--- config.mk ---
export PLATFORM = ihp-sg13g2
export DESIGN_NAME = counter_run_arbiter_flat
export DESIGN_NICKNAME = d
export VERILOG_FILES = /design/src/rtl/counter_run_arbiter_if.sv /design/src/rtl/counter_run_arbiter.sv /design/src/flat_wrapper.sv
export SDC_FILE = /design/constraint.sdc
export NUM_CORES = 1
export LEC_CHECK = 0
export ABC_AREA = 1
export BUFFER_PORTS_ARGS = -buffer_cell sg13g2_buf_2
export CAP_MARGIN = 20
export CORE_ASPECT_RATIO = 1.4
export CORE_MARGIN = 22
export CORE_UTILIZATION = 44
export DETAILED_ROUTE_END_ITERATION = 7
export GPL_ROUTABILITY_DRIVEN = 0
export PLACE_DENSITY_LB_ADDON = 0.15
export SLEW_MARGIN = 10
export SYNTH_ARGS = -nofsm -noshare
export SYNTH_HDL_FRONTEND = slang
export SYNTH_SLANG_ARGS = --single-unit
--- constraint.sdc ---
create_clock -name clk -period 1.95 [get_ports clk]
set_input_delay 0.39 -clock clk [delete_from_list [all_inputs] [get_ports clk]]
set_output_delay 0.39 -clock clk [all_outputs]
set_load 0.02 [all_outputs]
--- src/rtl/counter_run_arbiter_if.sv ---
// Requester-side and counter-side signals of counter_run_arbiter, grouped in one bundle.
// req is a level held by the requester. gnt is one-hot from LOAD through RUN. Dropping req[g] while it is granted aborts the run.
interface counter_run_arbiter_if #(
    parameter int WIDTH = 3,
    parameter int NREQ  = 4
);
    logic [NREQ-1:0]       req;
    logic [2*NREQ-1:0]     req_mode;
    logic [WIDTH*NREQ-1:0] req_step;
    logic [WIDTH*NREQ-1:0] req_start;
    logic [WIDTH*NREQ-1:0] req_target;
    logic [NREQ-1:0]       gnt;
    logic [NREQ-1:0]       done;
    logic                  timeout_err;
    logic                  busy;
    logic                  ctr_load;
    logic [WIDTH-1:0]      ctr_load_value;
    logic                  ctr_enable;
    logic [1:0]            ctr_mode;
    logic [WIDTH-1:0]      ctr_step_size;
    logic [WIDTH-1:0]      ctr_terminal_value;
    logic                  ctr_terminal_flag;
    logic [1:0]            dbg_state;

    modport master (
        output req, req_mode, req_step, req_start, req_target, ctr_terminal_flag,
        input  gnt, done, timeout_err, busy, ctr_load, ctr_load_value, ctr_enable,
               ctr_mode, ctr_step_size, ctr_terminal_value, dbg_state
    );

    modport slave (
        input  req, req_mode, req_step, req_start, req_target, ctr_terminal_flag,
        output gnt, done, timeout_err, busy, ctr_load, ctr_load_value, ctr_enable,
               ctr_mode, ctr_step_size, ctr_terminal_value, dbg_state
    );
endinterface

--- src/rtl/counter_run_arbiter.sv ---
// Round-robin arbiter that shares one counter among NREQ requesters.
// Each grant is one run: load the start value, then count until the terminal flag, an abort or the watchdog.
module counter_run_arbiter #(
    parameter int WIDTH   = 3,
    parameter int NREQ    = 4,
    parameter int TIMEOUT = 16
) (
    input logic                  clk,
    input logic                  rst_n,
    counter_run_arbiter_if.slave bus
);
    localparam int IDX_W = (NREQ > 1) ? $clog2(NREQ) : 1;
    localparam int TW    = $clog2(TIMEOUT + 1);

    typedef enum logic [1:0] {
        S_IDLE    = 2'd0,
        S_LOAD    = 2'd1,
        S_RUN     = 2'd2,
        S_RELEASE = 2'd3
    } state_t;

    state_t           state;
    logic [1:0]       cfg_mode;
    logic [WIDTH-1:0] cfg_step;
    logic [WIDTH-1:0] cfg_start;
    logic [WIDTH-1:0] cfg_target;
    logic [IDX_W-1:0] g;
    logic [IDX_W-1:0] last;
    logic [TW-1:0]    timer;
    logic             done_pending;
    logic             err_pending;

    logic             pick_valid;
    logic [IDX_W-1:0] pick_idx;
    logic [IDX_W-1:0] cand_idx;
    int               cand;
    logic [1:0]       pick_mode;
    logic [WIDTH-1:0] pick_step;
    logic [WIDTH-1:0] pick_start;
    logic [WIDTH-1:0] pick_target;
    logic [NREQ-1:0]  g_onehot;

    // Search starts one past the last winner, so a requester that has just been served goes to the back of the queue.
    always_comb begin
        pick_valid = 1'b0;
        pick_idx   = '0;
        cand       = 0;
        cand_idx   = '0;
        for (int k = 1; k <= NREQ; k++) begin
            cand = int'(last) + k;
            if (cand >= NREQ) cand = cand - NREQ;
            cand_idx = IDX_W'(cand);
            if (!pick_valid && bus.req[cand_idx]) begin
                pick_valid = 1'b1;
                pick_idx   = cand_idx;
            end
        end
    end

    always_comb begin
        pick_mode   = '0;
        pick_step   = '0;
        pick_start  = '0;
        pick_target = '0;
        for (int i = 0; i < NREQ; i++) begin
            if (pick_idx == IDX_W'(i)) begin
                pick_mode   = bus.req_mode[2*i +: 2];
                pick_step   = bus.req_step[WIDTH*i +: WIDTH];
                pick_start  = bus.req_start[WIDTH*i +: WIDTH];
                pick_target = bus.req_target[WIDTH*i +: WIDTH];
            end
        end
    end

    always_ff @(posedge clk) begin
        if (!rst_n) begin
            state        <= S_IDLE;
            cfg_mode     <= '0;
            cfg_step     <= '0;
            cfg_start    <= '0;
            cfg_target   <= '0;
            g            <= '0;
            last         <= IDX_W'(NREQ - 1);
            timer        <= '0;
            done_pending <= 1'b0;
            err_pending  <= 1'b0;
        end else begin
            case (state)
                S_IDLE: begin
                    if (pick_valid) begin
                        cfg_mode   <= pick_mode;
                        cfg_step   <= pick_step;
                        cfg_start  <= pick_start;
                        cfg_target <= pick_target;
                        g          <= pick_idx;
                        last       <= pick_idx;
                        state      <= S_LOAD;
                    end
                end
                S_LOAD: begin
                    timer <= '0;
                    state <= S_RUN;
                end
                S_RUN: begin
                    if (timer != {TW{1'b1}}) timer <= timer + 1'b1;
                    // Terminal beats abort, and abort beats the watchdog.
                    if (bus.ctr_terminal_flag) begin
                        done_pending <= 1'b1;
                        state        <= S_RELEASE;
                    end else if (!bus.req[g]) begin
                        state <= S_RELEASE;
                    end else if (timer == TW'(TIMEOUT - 1)) begin
                        err_pending <= 1'b1;
                        state       <= S_RELEASE;
                    end
                end
                S_RELEASE: begin
                    done_pending <= 1'b0;
                    err_pending  <= 1'b0;
                    state        <= S_IDLE;
                end
                default: state <= S_IDLE;
            endcase
        end
    end

    assign g_onehot = {{(NREQ-1){1'b0}}, 1'b1} << g;

    // Outputs decode only state and latched registers. ctr_enable is the one exception: it is gated by the terminal flag so the counter stops on the target.
    always_comb begin
        bus.gnt                = '0;
        bus.done               = '0;
        bus.timeout_err        = 1'b0;
        bus.busy               = (state != S_IDLE);
        bus.ctr_load           = 1'b0;
        bus.ctr_load_value     = '0;
        bus.ctr_enable         = 1'b0;
        bus.ctr_mode           = '0;
        bus.ctr_step_size      = '0;
        bus.ctr_terminal_value = '0;
        bus.dbg_state          = state;
        case (state)
            S_LOAD: begin
                bus.gnt            = g_onehot;
                bus.ctr_load       = 1'b1;
                bus.ctr_load_value = cfg_start;
            end
            S_RUN: begin
                bus.gnt                = g_onehot;
                bus.ctr_enable         = ~bus.ctr_terminal_flag;
                bus.ctr_mode           = cfg_mode;
                bus.ctr_step_size      = cfg_step;
                bus.ctr_terminal_value = cfg_target;
            end
            S_RELEASE: begin
                bus.done        = done_pending ? g_onehot : '0;
                bus.timeout_err = err_pending;
            end
            default: ;
        endcase
    end
endmodule

--- src/flat_wrapper.sv ---
// flat-port wrapper written by rule: the top's interface ports become plain ports
module counter_run_arbiter_flat 
#(
    parameter int WIDTH   = 3,
    parameter int NREQ    = 4,
    parameter int TIMEOUT = 16
)
  (clk, rst_n, bus_req, bus_req_mode, bus_req_step, bus_req_start, bus_req_target, bus_ctr_terminal_flag, bus_gnt, bus_done, bus_timeout_err, bus_busy, bus_ctr_load, bus_ctr_load_value, bus_ctr_enable, bus_ctr_mode, bus_ctr_step_size, bus_ctr_terminal_value, bus_dbg_state);
  counter_run_arbiter_if #(.WIDTH(WIDTH), .NREQ(NREQ)) bus_i ();
  input logic clk;
  input logic rst_n;
  input wire logic [$bits(bus_i.req)-1:0] bus_req;
  input wire logic [$bits(bus_i.req_mode)-1:0] bus_req_mode;
  input wire logic [$bits(bus_i.req_step)-1:0] bus_req_step;
  input wire logic [$bits(bus_i.req_start)-1:0] bus_req_start;
  input wire logic [$bits(bus_i.req_target)-1:0] bus_req_target;
  input wire logic [$bits(bus_i.ctr_terminal_flag)-1:0] bus_ctr_terminal_flag;
  output wire logic [$bits(bus_i.gnt)-1:0] bus_gnt;
  output wire logic [$bits(bus_i.done)-1:0] bus_done;
  output wire logic [$bits(bus_i.timeout_err)-1:0] bus_timeout_err;
  output wire logic [$bits(bus_i.busy)-1:0] bus_busy;
  output wire logic [$bits(bus_i.ctr_load)-1:0] bus_ctr_load;
  output wire logic [$bits(bus_i.ctr_load_value)-1:0] bus_ctr_load_value;
  output wire logic [$bits(bus_i.ctr_enable)-1:0] bus_ctr_enable;
  output wire logic [$bits(bus_i.ctr_mode)-1:0] bus_ctr_mode;
  output wire logic [$bits(bus_i.ctr_step_size)-1:0] bus_ctr_step_size;
  output wire logic [$bits(bus_i.ctr_terminal_value)-1:0] bus_ctr_terminal_value;
  output wire logic [$bits(bus_i.dbg_state)-1:0] bus_dbg_state;
  assign bus_i.req = bus_req;
  assign bus_i.req_mode = bus_req_mode;
  assign bus_i.req_step = bus_req_step;
  assign bus_i.req_start = bus_req_start;
  assign bus_i.req_target = bus_req_target;
  assign bus_i.ctr_terminal_flag = bus_ctr_terminal_flag;
  assign bus_gnt = bus_i.gnt;
  assign bus_done = bus_i.done;
  assign bus_timeout_err = bus_i.timeout_err;
  assign bus_busy = bus_i.busy;
  assign bus_ctr_load = bus_i.ctr_load;
  assign bus_ctr_load_value = bus_i.ctr_load_value;
  assign bus_ctr_enable = bus_i.ctr_enable;
  assign bus_ctr_mode = bus_i.ctr_mode;
  assign bus_ctr_step_size = bus_i.ctr_step_size;
  assign bus_ctr_terminal_value = bus_i.ctr_terminal_value;
  assign bus_dbg_state = bus_i.dbg_state;
  counter_run_arbiter #(.WIDTH(WIDTH), .NREQ(NREQ), .TIMEOUT(TIMEOUT)) u_core (.clk(clk), .rst_n(rst_n), .bus(bus_i));
endmodule
==> flow_summary_export.csv, run 1 <==
group,metric,value,unit
outcome,status,"complete, no violations",
pwr,irDropWorstVdd,13.9,mV
critical_path,setup.reg_to_reg.worst_slack,0.24,ns
synth,yosysWarnings,1,
finish,layout.cells.most_common,"sg13g2_buf_2",
critical_path,crit_arrival,1.78,ns
floorplan,fp.dieArea,17100,sq um
sta,worst_clock_skew,0.00396,ns
finish,layout-area-overhead-vs-synth,28.6,%
floorplan,core_region_area,7170,sq um
finish,fin_util,59.1,%
place,place_inst,381,
finish,layout-drive-gt1-share,25.1,%
sta,drv_fanout,0,
global_route,grt_usage,6.67,%
cts,ctsLongestPathBuffers,2,
route,remaining_drc_errors,0,
synth,yosysSeqAreaShare,35.7,%
route,drt_wl_total,8230,um
pwr,cellLeakagePower,0.193,uW
place,place.port_buffers,75,
sta,grt_setup_unrepaired,"false",
pwr,power-per-cell-area,622,nW/um^2
cts,cts.repair_timing.setup_buffer_count,0,
sta,slew_violations,0,
cts,clk_tree_root_cell,"sg13g2_buf_4",
sta,final-hold-violation-count,0,
global_route,initial_antenna_violation_count,0,
route,num_vias,2013,
critical_path,setup.worst_path.start_class,"flop",
route,postRouteAntennaNets,0,
finish,seq_area,1180,sq um
finish,filler_cell_count,456,
floorplan,die_span_x,117,um
global_route,gr-usage-metal3,9.83,%
route,wl_metal4,161,um
critical_path,critical_path_peak_fanout,8,
critical_path,critical_path_class,"reg2reg",
place,detailed_place.area,4160,sq um
floorplan,placementRows,26,
finish,highest_count_cells_in_the_layout_ignoring_fill_and_taps,"sg13g2_buf_2 (76), sg13g2_nand2_1 (44), sg13g2_nand3_1 (42)",
route,drtIter0Drc,96,
route,metal3_length,3530,um
global_route,most_heavily_used_metal_layer_in_global_routing,"Metal2",
sta,setup-violations-final,0,
hold_path,holdCritPathClass,"reg2reg",
synth,netlist_instances,277,
cts,cts-buffers-inserted,5,
place,dp_hpwl,7050,um
floorplan,start_util,46.0,%
sta,slew-limit-headroom,86.3,%
floorplan,io_pins,76,
route,avgRoutedWirePerCell,21.3,um
synth,synth.cell_area,3290,sq um
global_route,grt_max_degree,9,
cts,clk_latency,0.19,ns
floorplan,fp.dieH,146,um
floorplan,tap-cell-count,0,
cts,cts_tree,"done",
sta,time_the_final_worst_path_needs_with_i_o_delays_and_setup,1.71,ns
finish,antennaDiodeCount,0,
finish,finish.net_count,439,
route,route.detailed.vias_per_inst,5.22,
critical_path,crit_top_cell,"sg13g2_nor2b_1",
finish,layoutNonFillerInstCount,386,
cts,cts_hold_repair.buffers,0,
synth,synth_cell_types,24,
global_route,number_of_global_route_vias_before_repair,2003,
route,drt_pre_antenna_iters,4,
cts,clock_sink_count,24,
finish,multi_input_comb_area,1880,sq um
cts,post_cts.resized_instances,0,
critical_path,crit_path_top_delay_cell,"sg13g2_dfrbpq_1",
cts,path_clk_slew,0.04,ns
synth,ys_ff_latch,24,
sta,final.period_utilization,87.8,%
global_route,global_route.usage.metal4,0,%
sta,tightest_slew,0.344,ns
sta,setup-tns-final,0,ns
cts,clock_tree.htree_level_count,2,
global_route,global_route.usage.metal2,17.9,%
global_route,globalRouteOverflowTotal,0,
route,drt-metal2-wl,4540,um
critical_path,highest_cell_delay_on_the_worst_timing_path,0.29,ns
critical_path,critical_path.cell_chain,"inv_1, nand2_1, nand2_2, nor2_2, nor2_2, nand2_1, nor2b_1, buf_1, nand3_1, nand3_1, nor2b_1, nor2b_1",
critical_path,worst_setup_path_end_kind,"flop",
critical_path,required,2.02,ns
sta,max_freq,584,MHz
run,drv.max_cap_violation_count,0,
global_route,grt_pass1_wl,12500,um
synth,syn_area_per_cell,11.9,sq um
synth,synth_ff_type,"sg13g2_dfrbpq_1",
finish,finish.instance_area,4240,sq um
[area by class of cell]
| class | count | area share [%] |
|---|---|---|
| multi-input cells | 216 | 44.3 |
| flip-flops and latches | 24 | 27.8 |
| repair buffers | 89 | 18.5 |
| tie cells | 24 | 4.11 |
| inverters | 28 | 3.60 |
| clock buffers | 5 | 1.71 |
[state kept, by name, indices dropped and copies added, names as in the netlist]
register,cells
u_core.bus.dbg_state,2
u_core.cfg_mode,2
u_core.err_pending,1
u_core.cfg_start,3
u_core.cfg_target,3
u_core.g,2
u_core.cfg_step,3
u_core.last,2
u_core.done_pending,1
u_core.timer,5
[final timing paths]
kind | start | endpoint | cells past startpoint
min | u_core.done_pending$_SDFFE_PN0P_ | u_core.done_pending$_SDFFE_PN0P_ | 2
max reg2reg | u_core.last[0]$_SDFFE_PN1P_ | u_core.cfg_target[0]$_SDFFE_PN0P_ | 12
max | u_core.last[0]$_SDFFE_PN1P_ | u_core.cfg_target[0]$_SDFFE_PN0P_ | 12
min reg2reg | u_core.done_pending$_SDFFE_PN0P_ | u_core.done_pending$_SDFFE_PN0P_ | 2
[cells in the mapped netlist (4+ instances only)]
library cell,number,area share [%]
sg13g2_nor2b_1,35,9.6
sg13g2_nand3_1,42,12
sg13g2_nand2_2,9,3.0
sg13g2_nor2_1,35,7.7
sg13g2_inv_1,28,4.6
sg13g2_o21ai_1,6,1.7
sg13g2_nor3_1,7,1.9
sg13g2_a21oi_1,21,5.8
sg13g2_dfrbpq_1,24,36
sg13g2_nand2_1,44,9.7
sg13g2_nor2_2,7,2.3
sg13g2_buf_2,4,1.1
[per-stage QoR]
stage	setup slack [ns]	total power, uW	hold WS (ns)
final	0.237	2640	0.286
after global routing	0.0502	2870	0.304
after CTS	0.236	2650	0.288
after detailed placement	0.257	2450	0.276
after global placement	0.248	2430	0.279
after floorplan	0.609	2050	0.265
[worst max-delay path: cells and delay by family (launching register included)]
family / cells / cell delay, ns
simple gates: 10 / 0.94
buf+inv: 2 / 0.36
flops: 1 / 0.29
[routing by layer]
| layer | vias to the layer above | share of wire (%) |
|---|---|---|
| Metal4 | 0 | 2.0 |
| Metal3 | 37 | 43 |
| Metal1 | 1109 | - |
| Metal5 | - | 0 |
| Metal2 | 867 | 55 |
[logic make-up after synthesis]
logic type / synth area share [%]
other: 0.220
AO/OA/AOI/OAI: 8.64
XOR/XNOR: 0.881
flip-flops: 35.7
buffers and inverters: 7.10
AND/OR/NAND/NOR: 47.5
[power by group]
group	internal, uW	total (uW)	switching (uW)
Sequential	853	928	75.3
Clock	94.6	199	105
Combinational	565	1510	944
Total	1510	2640	1120
(Power assumes the default switching activity.)
==> run 2, diff against run 1 <==
ABC_AREA = unset   (was 1)
==> run 2 against run 1 <==
  * Core utilization up 0.45 points
  * Critical path depth down 7
  * Non-clock buffer count up 4
  * Maximum frequency up 6.6%
  * Synthesized cell count down 22%
  * Cell area down 6.9%
  * Clock power about the same
  * Die area down 5.0%
  * Cell count down 16%
  * Largest cell class unchanged
==> flow_summary_export.csv, run 2 <==
group,metric,value,unit
finish,antennaDiodeCount,0,
synth,yosysSeqAreaShare,38.6,%
route,drt-metal2-wl,4380,um
hold_path,worst_hold_startpoint,"u_core.done_pending$_SDFFE_PN0P_",
cts,cts_hold_repair.buffers,0,
synth,netlist_instances,216,
floorplan,start_util,46.1,%
cts,clock_sink_count,24,
critical_path,required,1.56,ns
critical_path,critical_path.cell_chain,"inv_1, nor2_1, buf_1, and2_1, buf_2",
synth,netlist_top_cells_count,"sg13g2_inv_1 (32), sg13g2_and2_1 (25), sg13g2_dfrbpq_1 (24)",
finish,seq_area,1180,sq um
finish,highest_count_cells_in_the_layout_ignoring_fill_and_taps,"sg13g2_buf_2 (75), sg13g2_inv_1 (32), sg13g2_and2_1 (25)",
finish,layoutNonFillerInstCount,323,
critical_path,worst_setup_path_end_kind,"primary output",
critical_path,crit_start,"u_core.bus.dbg_state[1]$_SDFFE_PN0P_",
synth,synth_ff_type,"sg13g2_dfrbpq_1",
global_route,number_of_global_route_vias_before_repair,1814,
global_route,globalRouteOverflowTotal,0,
place,dp_hpwl,6220,um
route,avgRoutedWirePerCell,23.3,um
synth,syn_area_per_cell,14.1,sq um
finish,top_register,"u_core.timer",
sta,time_the_final_worst_path_needs_with_i_o_delays_and_setup,1.61,ns
synth,synth_top_area_cell,"sg13g2_dfrbpq_1",
synth,ys_ff_latch,24,
sta,final.period_utilization,82.4,%
cts,path_clk_slew,0.04,ns
route,wl_metal4,222,um
sta,drv_fanout,0,
sta,final-hold-violation-count,0,
critical_path,highest_cell_delay_on_the_worst_timing_path,0.25,ns
cts,clock_tree.htree_level_count,2,
finish,filler_cell_count,409,
sta,slew_violations,0,
global_route,grt_usage,6.54,%
pwr,power-per-cell-area,317,nW/um^2
finish,layout-area-overhead-vs-synth,29.3,%
cts,clk_tree_root_cell,"sg13g2_buf_4",
sta,worst_clock_skew,0.00180,ns
finish,layout.cells.most_common,"sg13g2_buf_2",
critical_path,critical_path_class,"reg2out",
route,metal3_length,2940,um
sta,setup-tns-final,0,ns
cts,clk_latency,0.19,ns
route,route.detailed.vias_per_inst,5.28,
route,drtIter0Drc,75,
finish,layout-drive-gt1-share,25.7,%
outcome,status,"complete, no violations",
run,drv.max_cap_violation_count,0,
place,place_inst,318,
synth,synth.most_common_cell,"sg13g2_inv_1",
critical_path,critical_path_peak_fanout,8,
synth,synth_top_area_share,38.6,%
floorplan,core_region_area,6620,sq um
finish,max_reg_flops,5,
cts,post_cts.resized_instances,0,
critical_path,setup.worst_path.start_class,"flop",
sta,setup-violations-final,0,
global_route,initial_antenna_violation_count,0,
place,place.port_buffers,75,
sta,slew-limit-headroom,84.8,%
cts,cts.repair_timing.setup_buffer_count,0,
synth,yosysWarnings,1,
pwr,irDropWorstVdd,2.84,mV
floorplan,fp.dieArea,16300,sq um
sta,max_freq,622,MHz
critical_path,crit_path_top_delay_cell,"sg13g2_dfrbpq_1",
route,drt_pre_antenna_iters,4,
cts,cts_tree,"done",
sta,grt_setup_unrepaired,"false",
synth,ys_top_cells_by_area,"sg13g2_dfrbpq_1 (39%), sg13g2_and2_1 (7.4%), sg13g2_a221oi_1 (6.7%)",
floorplan,placementRows,25,
floorplan,fp.dieH,143,um
critical_path,timing.rr.start,"u_core.bus.dbg_state[1]$_SDFFE_PN0P_",
cts,cts-buffers-inserted,5,
route,drt_wl_total,7540,um
pwr,cellLeakagePower,0.179,uW
global_route,grt_pass1_wl,11500,um
cts,ctsLongestPathBuffers,2,
global_route,grt_max_degree,9,
critical_path,crit_arrival,1.22,ns
floorplan,io_pins,76,
floorplan,tap-cell-count,0,
synth,synth_cell_types,28,
synth,synth.cell_area,3050,sq um
sta,tightest_slew,0.381,ns
hold_path,holdCritPathClass,"reg2reg",
floorplan,die_span_x,114,um
finish,multi_input_comb_area,1530,sq um
finish,finish.net_count,376,
route,remaining_drc_errors,0,
route,num_vias,1705,
route,postRouteAntennaNets,0,
## run 2: changes by cell type in the layout (fill, tap and decap cells not counted), moves of 12 or more
cell / before / now
sg13g2_o21ai_1: 6 / 19
sg13g2_a21oi_1: 21 / 9
sg13g2_nand3_1: 42 / 2
sg13g2_nor2b_1: 35 / 5
sg13g2_nor2_1: 35 / 19
sg13g2_and2_1: 1 / 25
sg13g2_a221oi_1: 2 / 14
sg13g2_nand2_1: 44 / 6
## run 2: where the power goes
group / internal [uW] / switching [uW] / total, uW
Sequential: 729 / 26.5 / 756
Combinational: 134 / 159 / 293
Clock: 94.7 / 106 / 200
## run 2: stage by stage
| step | power (uW) | setup WS (ns) | util (%) | hold WS (ns) | area (sq um) |
|---|---|---|---|---|---|
| after detailed placement | 1060 | 0.307 | 58.4 | 0.284 | 3870 |
| final | 1250 | 0.343 | 59.5 | 0.294 | 3940 |
| after global placement | 1050 | 0.343 | 58.4 | 0.273 | 3870 |
| after CTS | 1260 | 0.336 | 59.5 | 0.297 | 3940 |
| after global routing | 1300 | 0.248 | 59.5 | 0.319 | 3940 |
| after floorplan | 966 | 0.447 | - | 0.262 | 3220 |
## run 2: worst paths after layout
| kind | to | slack [ns] | depth (start not counted) |
|---|---|---|---|
| setup / recovery | bus_ctr_terminal_value[1] | 0.34 | 5 |
| setup reg to reg | u_core.cfg_target[0]$_SDFFE_PN0P_ | 0.52 | 6 |
| hold / removal | u_core.done_pending$_SDFFE_PN0P_ | 0.29 | 2 |
| hold reg to reg | u_core.done_pending$_SDFFE_PN0P_ | 0.29 | 2 |
## run 2: final cells by class
cell class | instances | share of cell area, %
clock buffer | 5 | 1.84
inverter | 32 | 4.42
tie | 24 | 4.42
multi-input combinational | 145 | 38.9
sequential | 24 | 29.8
timing repair buffer | 93 | 20.6
## run 2: kinds of logic after synthesis
| group | synth area share [%] |
|---|---|
| AO/OA/AOI/OAI | 19.7 |
| AND/OR/NAND/NOR | 22.8 |
| buffers and inverters | 10.9 |
| other | 0.238 |
| flip-flops | 38.6 |
| multiplexers | 7.79 |
## run 2: per-layer routing
metal   global-route usage, %  share of wire, %  vias up
Metal5                      0                 0        -
Metal2                   17.9                58      719
Metal3                   9.25                39       33
Metal4                 0.0897               2.9        0
Metal1                      -                 -      953
## run 2: critical path: cells and delay by family, from the launching register on
kind	cells	cell delay [ns]
flops	1	0.25
simple gates	2	0.34
buf+inv	3	0.43
==> run 3, diff against run 2 <==
clock period = 1.39 ns   (was 1.95 ns; I/O delays follow)
==> run 3 against run 2 <==
  * Total power rose by 43%
  * Core utilization rose by 1.5 points
  * Cell count fell by 0.31%
  * Worst hold slack got worse by 0.0088 ns
  * Global-route usage fell by 0.15 points
  * Cell area rose by 2.5%
  * Clock skew rose by 0.00091 ns
  * Clock power rose by 39%
  * Clock-buffer cell count did not move
  * Register-to-register slack got worse by 0.28 ns
  * Sequential share of layout area fell by 0.74 points
  * Worst setup slack got worse by 0.25 ns
  * Critical path type unchanged
==> flow_summary_export.csv, run 3 (synthesized netlist as in run 2, its figures left out) <==
group,metric,value,unit
critical_path,critical_path_class,"reg2out",
finish,multi_input_comb_area,1550,sq um
floorplan,placementRows,25,
floorplan,start_util,46.1,%
sta,slew-limit-headroom,89.7,%
cts,ctsLongestPathBuffers,2,
cts,clock_tree.htree_level_count,2,
global_route,globalRouteOverflowTotal,0,
route,remaining_drc_errors,0,
floorplan,fp.dieArea,16300,sq um
finish,layout.cells.most_common,"sg13g2_buf_2",
sta,setup_slack,0.0941,ns
critical_path,critical_path.cell_chain,"inv_2, nor2_2, buf_4, and2_1, buf_2",
global_route,grt_max_degree,9,
sta,setup-tns-final,0,ns
sta,setup-violations-final,0,
outcome,status,"complete, no violations",
global_route,initial_antenna_violation_count,0,
place,dp_hpwl,6040,um
sta,final.period_utilization,93.2,%
sta,drv_fanout,0,
finish,antennaDiodeCount,0,
cts,clock_sink_count,24,
pwr,cellLeakagePower,0.179,uW
finish,filler_cell_count,392,
sta,time_the_final_worst_path_needs_with_i_o_delays_and_setup,1.30,ns
route,num_vias,1668,
place,post-place-ws,0.0643,ns
route,drt_pre_antenna_iters,4,
route,drt-metal2-wl,4100,um
sta,worst_clock_skew,0.00271,ns
global_route,number_of_global_route_vias_before_repair,1775,
finish,layout-area-overhead-vs-synth,32.5,%
critical_path,setup.worst_path.start_class,"flop",
finish,highest_count_cells_in_the_layout_ignoring_fill_and_taps,"sg13g2_buf_2 (79), sg13g2_inv_1 (31), sg13g2_and2_1 (25)",
finish,layout-drive-gt1-share,30.4,%
cts,clk_tree_root_cell,"sg13g2_buf_4",
route,drt_wl_total,7240,um
route,route.detailed.vias_per_inst,5.18,
route,wl_metal4,121,um
critical_path,crit_arrival,1.02,ns
finish,finish.net_count,375,
critical_path,crit_path_top_delay_cell,"sg13g2_dfrbpq_1",
finish,top_register,"u_core.timer",
pwr,irDropWorstVdd,3.35,mV
sta,tightest_slew,0.258,ns
finish,seq_area,1180,sq um
critical_path,worst_setup_path_end_kind,"primary output",
place,place.port_buffers,75,
floorplan,tap-cell-count,0,
cts,cts.repair_timing.setup_buffer_count,0,
cts,cts-buffers-inserted,5,
route,drtIter0Drc,91,
route,postRouteAntennaNets,0,
critical_path,critical_path_peak_fanout,8,
route,avgRoutedWirePerCell,22.5,um
pwr,power-per-cell-area,443,nW/um^2
cts,cts_tree,"done",
sta,final-hold-violation-count,0,
floorplan,io_pins,76,
sta,slew_violations,0,
cts,path_clk_slew,0.04,ns
global_route,grt_usage,6.39,%
sta,grt_setup_unrepaired,"false",
floorplan,core_region_area,6620,sq um
sta,max_freq,772,MHz
floorplan,die_span_x,114,um
floorplan,fp.dieH,143,um
critical_path,required,1.11,ns
critical_path,highest_cell_delay_on_the_worst_timing_path,0.26,ns
finish,max_reg_flops,5,
run,drv.max_cap_violation_count,0,
route,metal3_length,3020,um
hold_path,holdCritPathClass,"in2reg",
global_route,grt_pass1_wl,11100,um
cts,clk_latency,0.19,ns
[run 3: timing repair]
item	4_1_cts	5_1_grt
endpoints found under the setup margin	10	10
pin swaps	0	0
gates resized for setup	2	4
hold buffers	0	0
[run 3: cell type report]
type / count / share of cell area, %
Clock buffer: 5 / 1.80
Multi-Input combinational cell: 145 / 38.2
Sequential cell: 24 / 29.1
Inverter: 32 / 4.35
Tie cell: 24 / 4.31
Timing Repair Buffer: 92 / 22.2
[run 3: power by group]
part           switching, uW  internal (uW)  total (uW)
Sequential              37.8           1020        1060
Combinational            225            226         451
Clock                    145            133         277
Total                    407           1380        1790
[run 3: routing by layer]
metal,vias up,GRT usage [%],part of all wire [%]
Metal1,948,-,-
Metal2,695,17.0,57
Metal3,25,9.45,42
Metal4,0,0,1.7
Metal5,-,0,0
[run 3: worst paths after layout]
path | cells past startpoint | end | slack (ns) | startpoint
max | 5 | bus_ctr_mode[0] | 0.09 | u_core.bus.dbg_state[1]$_SDFFE_PN0P_
min reg2reg | 2 | u_core.done_pending$_SDFFE_PN0P_ | 0.30 | u_core.done_pending$_SDFFE_PN0P_
min | 3 | u_core.timer[0]$_SDFFE_PN0P_ | 0.28 | rst_n
max reg2reg | 5 | u_core.cfg_target[0]$_SDFFE_PN0P_ | 0.24 | u_core.bus.dbg_state[1]$_SDFFE_PN0P_
[run 3: stage by stage]
stage          instances  power, uW  hold slack, ns  area, sq um  utilization [%]
2_1_floorplan        239       1360           0.262         3220                -
3_3_place_gp         317       1510           0.285         3950             59.7
3_5_place_dp         317       1520           0.289         3950             59.7
4_1_cts              322       1800           0.270         4030             60.8
5_1_grt              322       1870           0.272         4040             61.0
6_report             322       1790           0.285         4040             61.0
[run 3: worst max-delay path: cells and delay by family (launching register included)]
| kind | cells | cell delay (ns) |
|---|---|---|
| buf+inv | 3 | 0.34 |
| flops | 1 | 0.26 |
| simple gates | 2 | 0.23 |
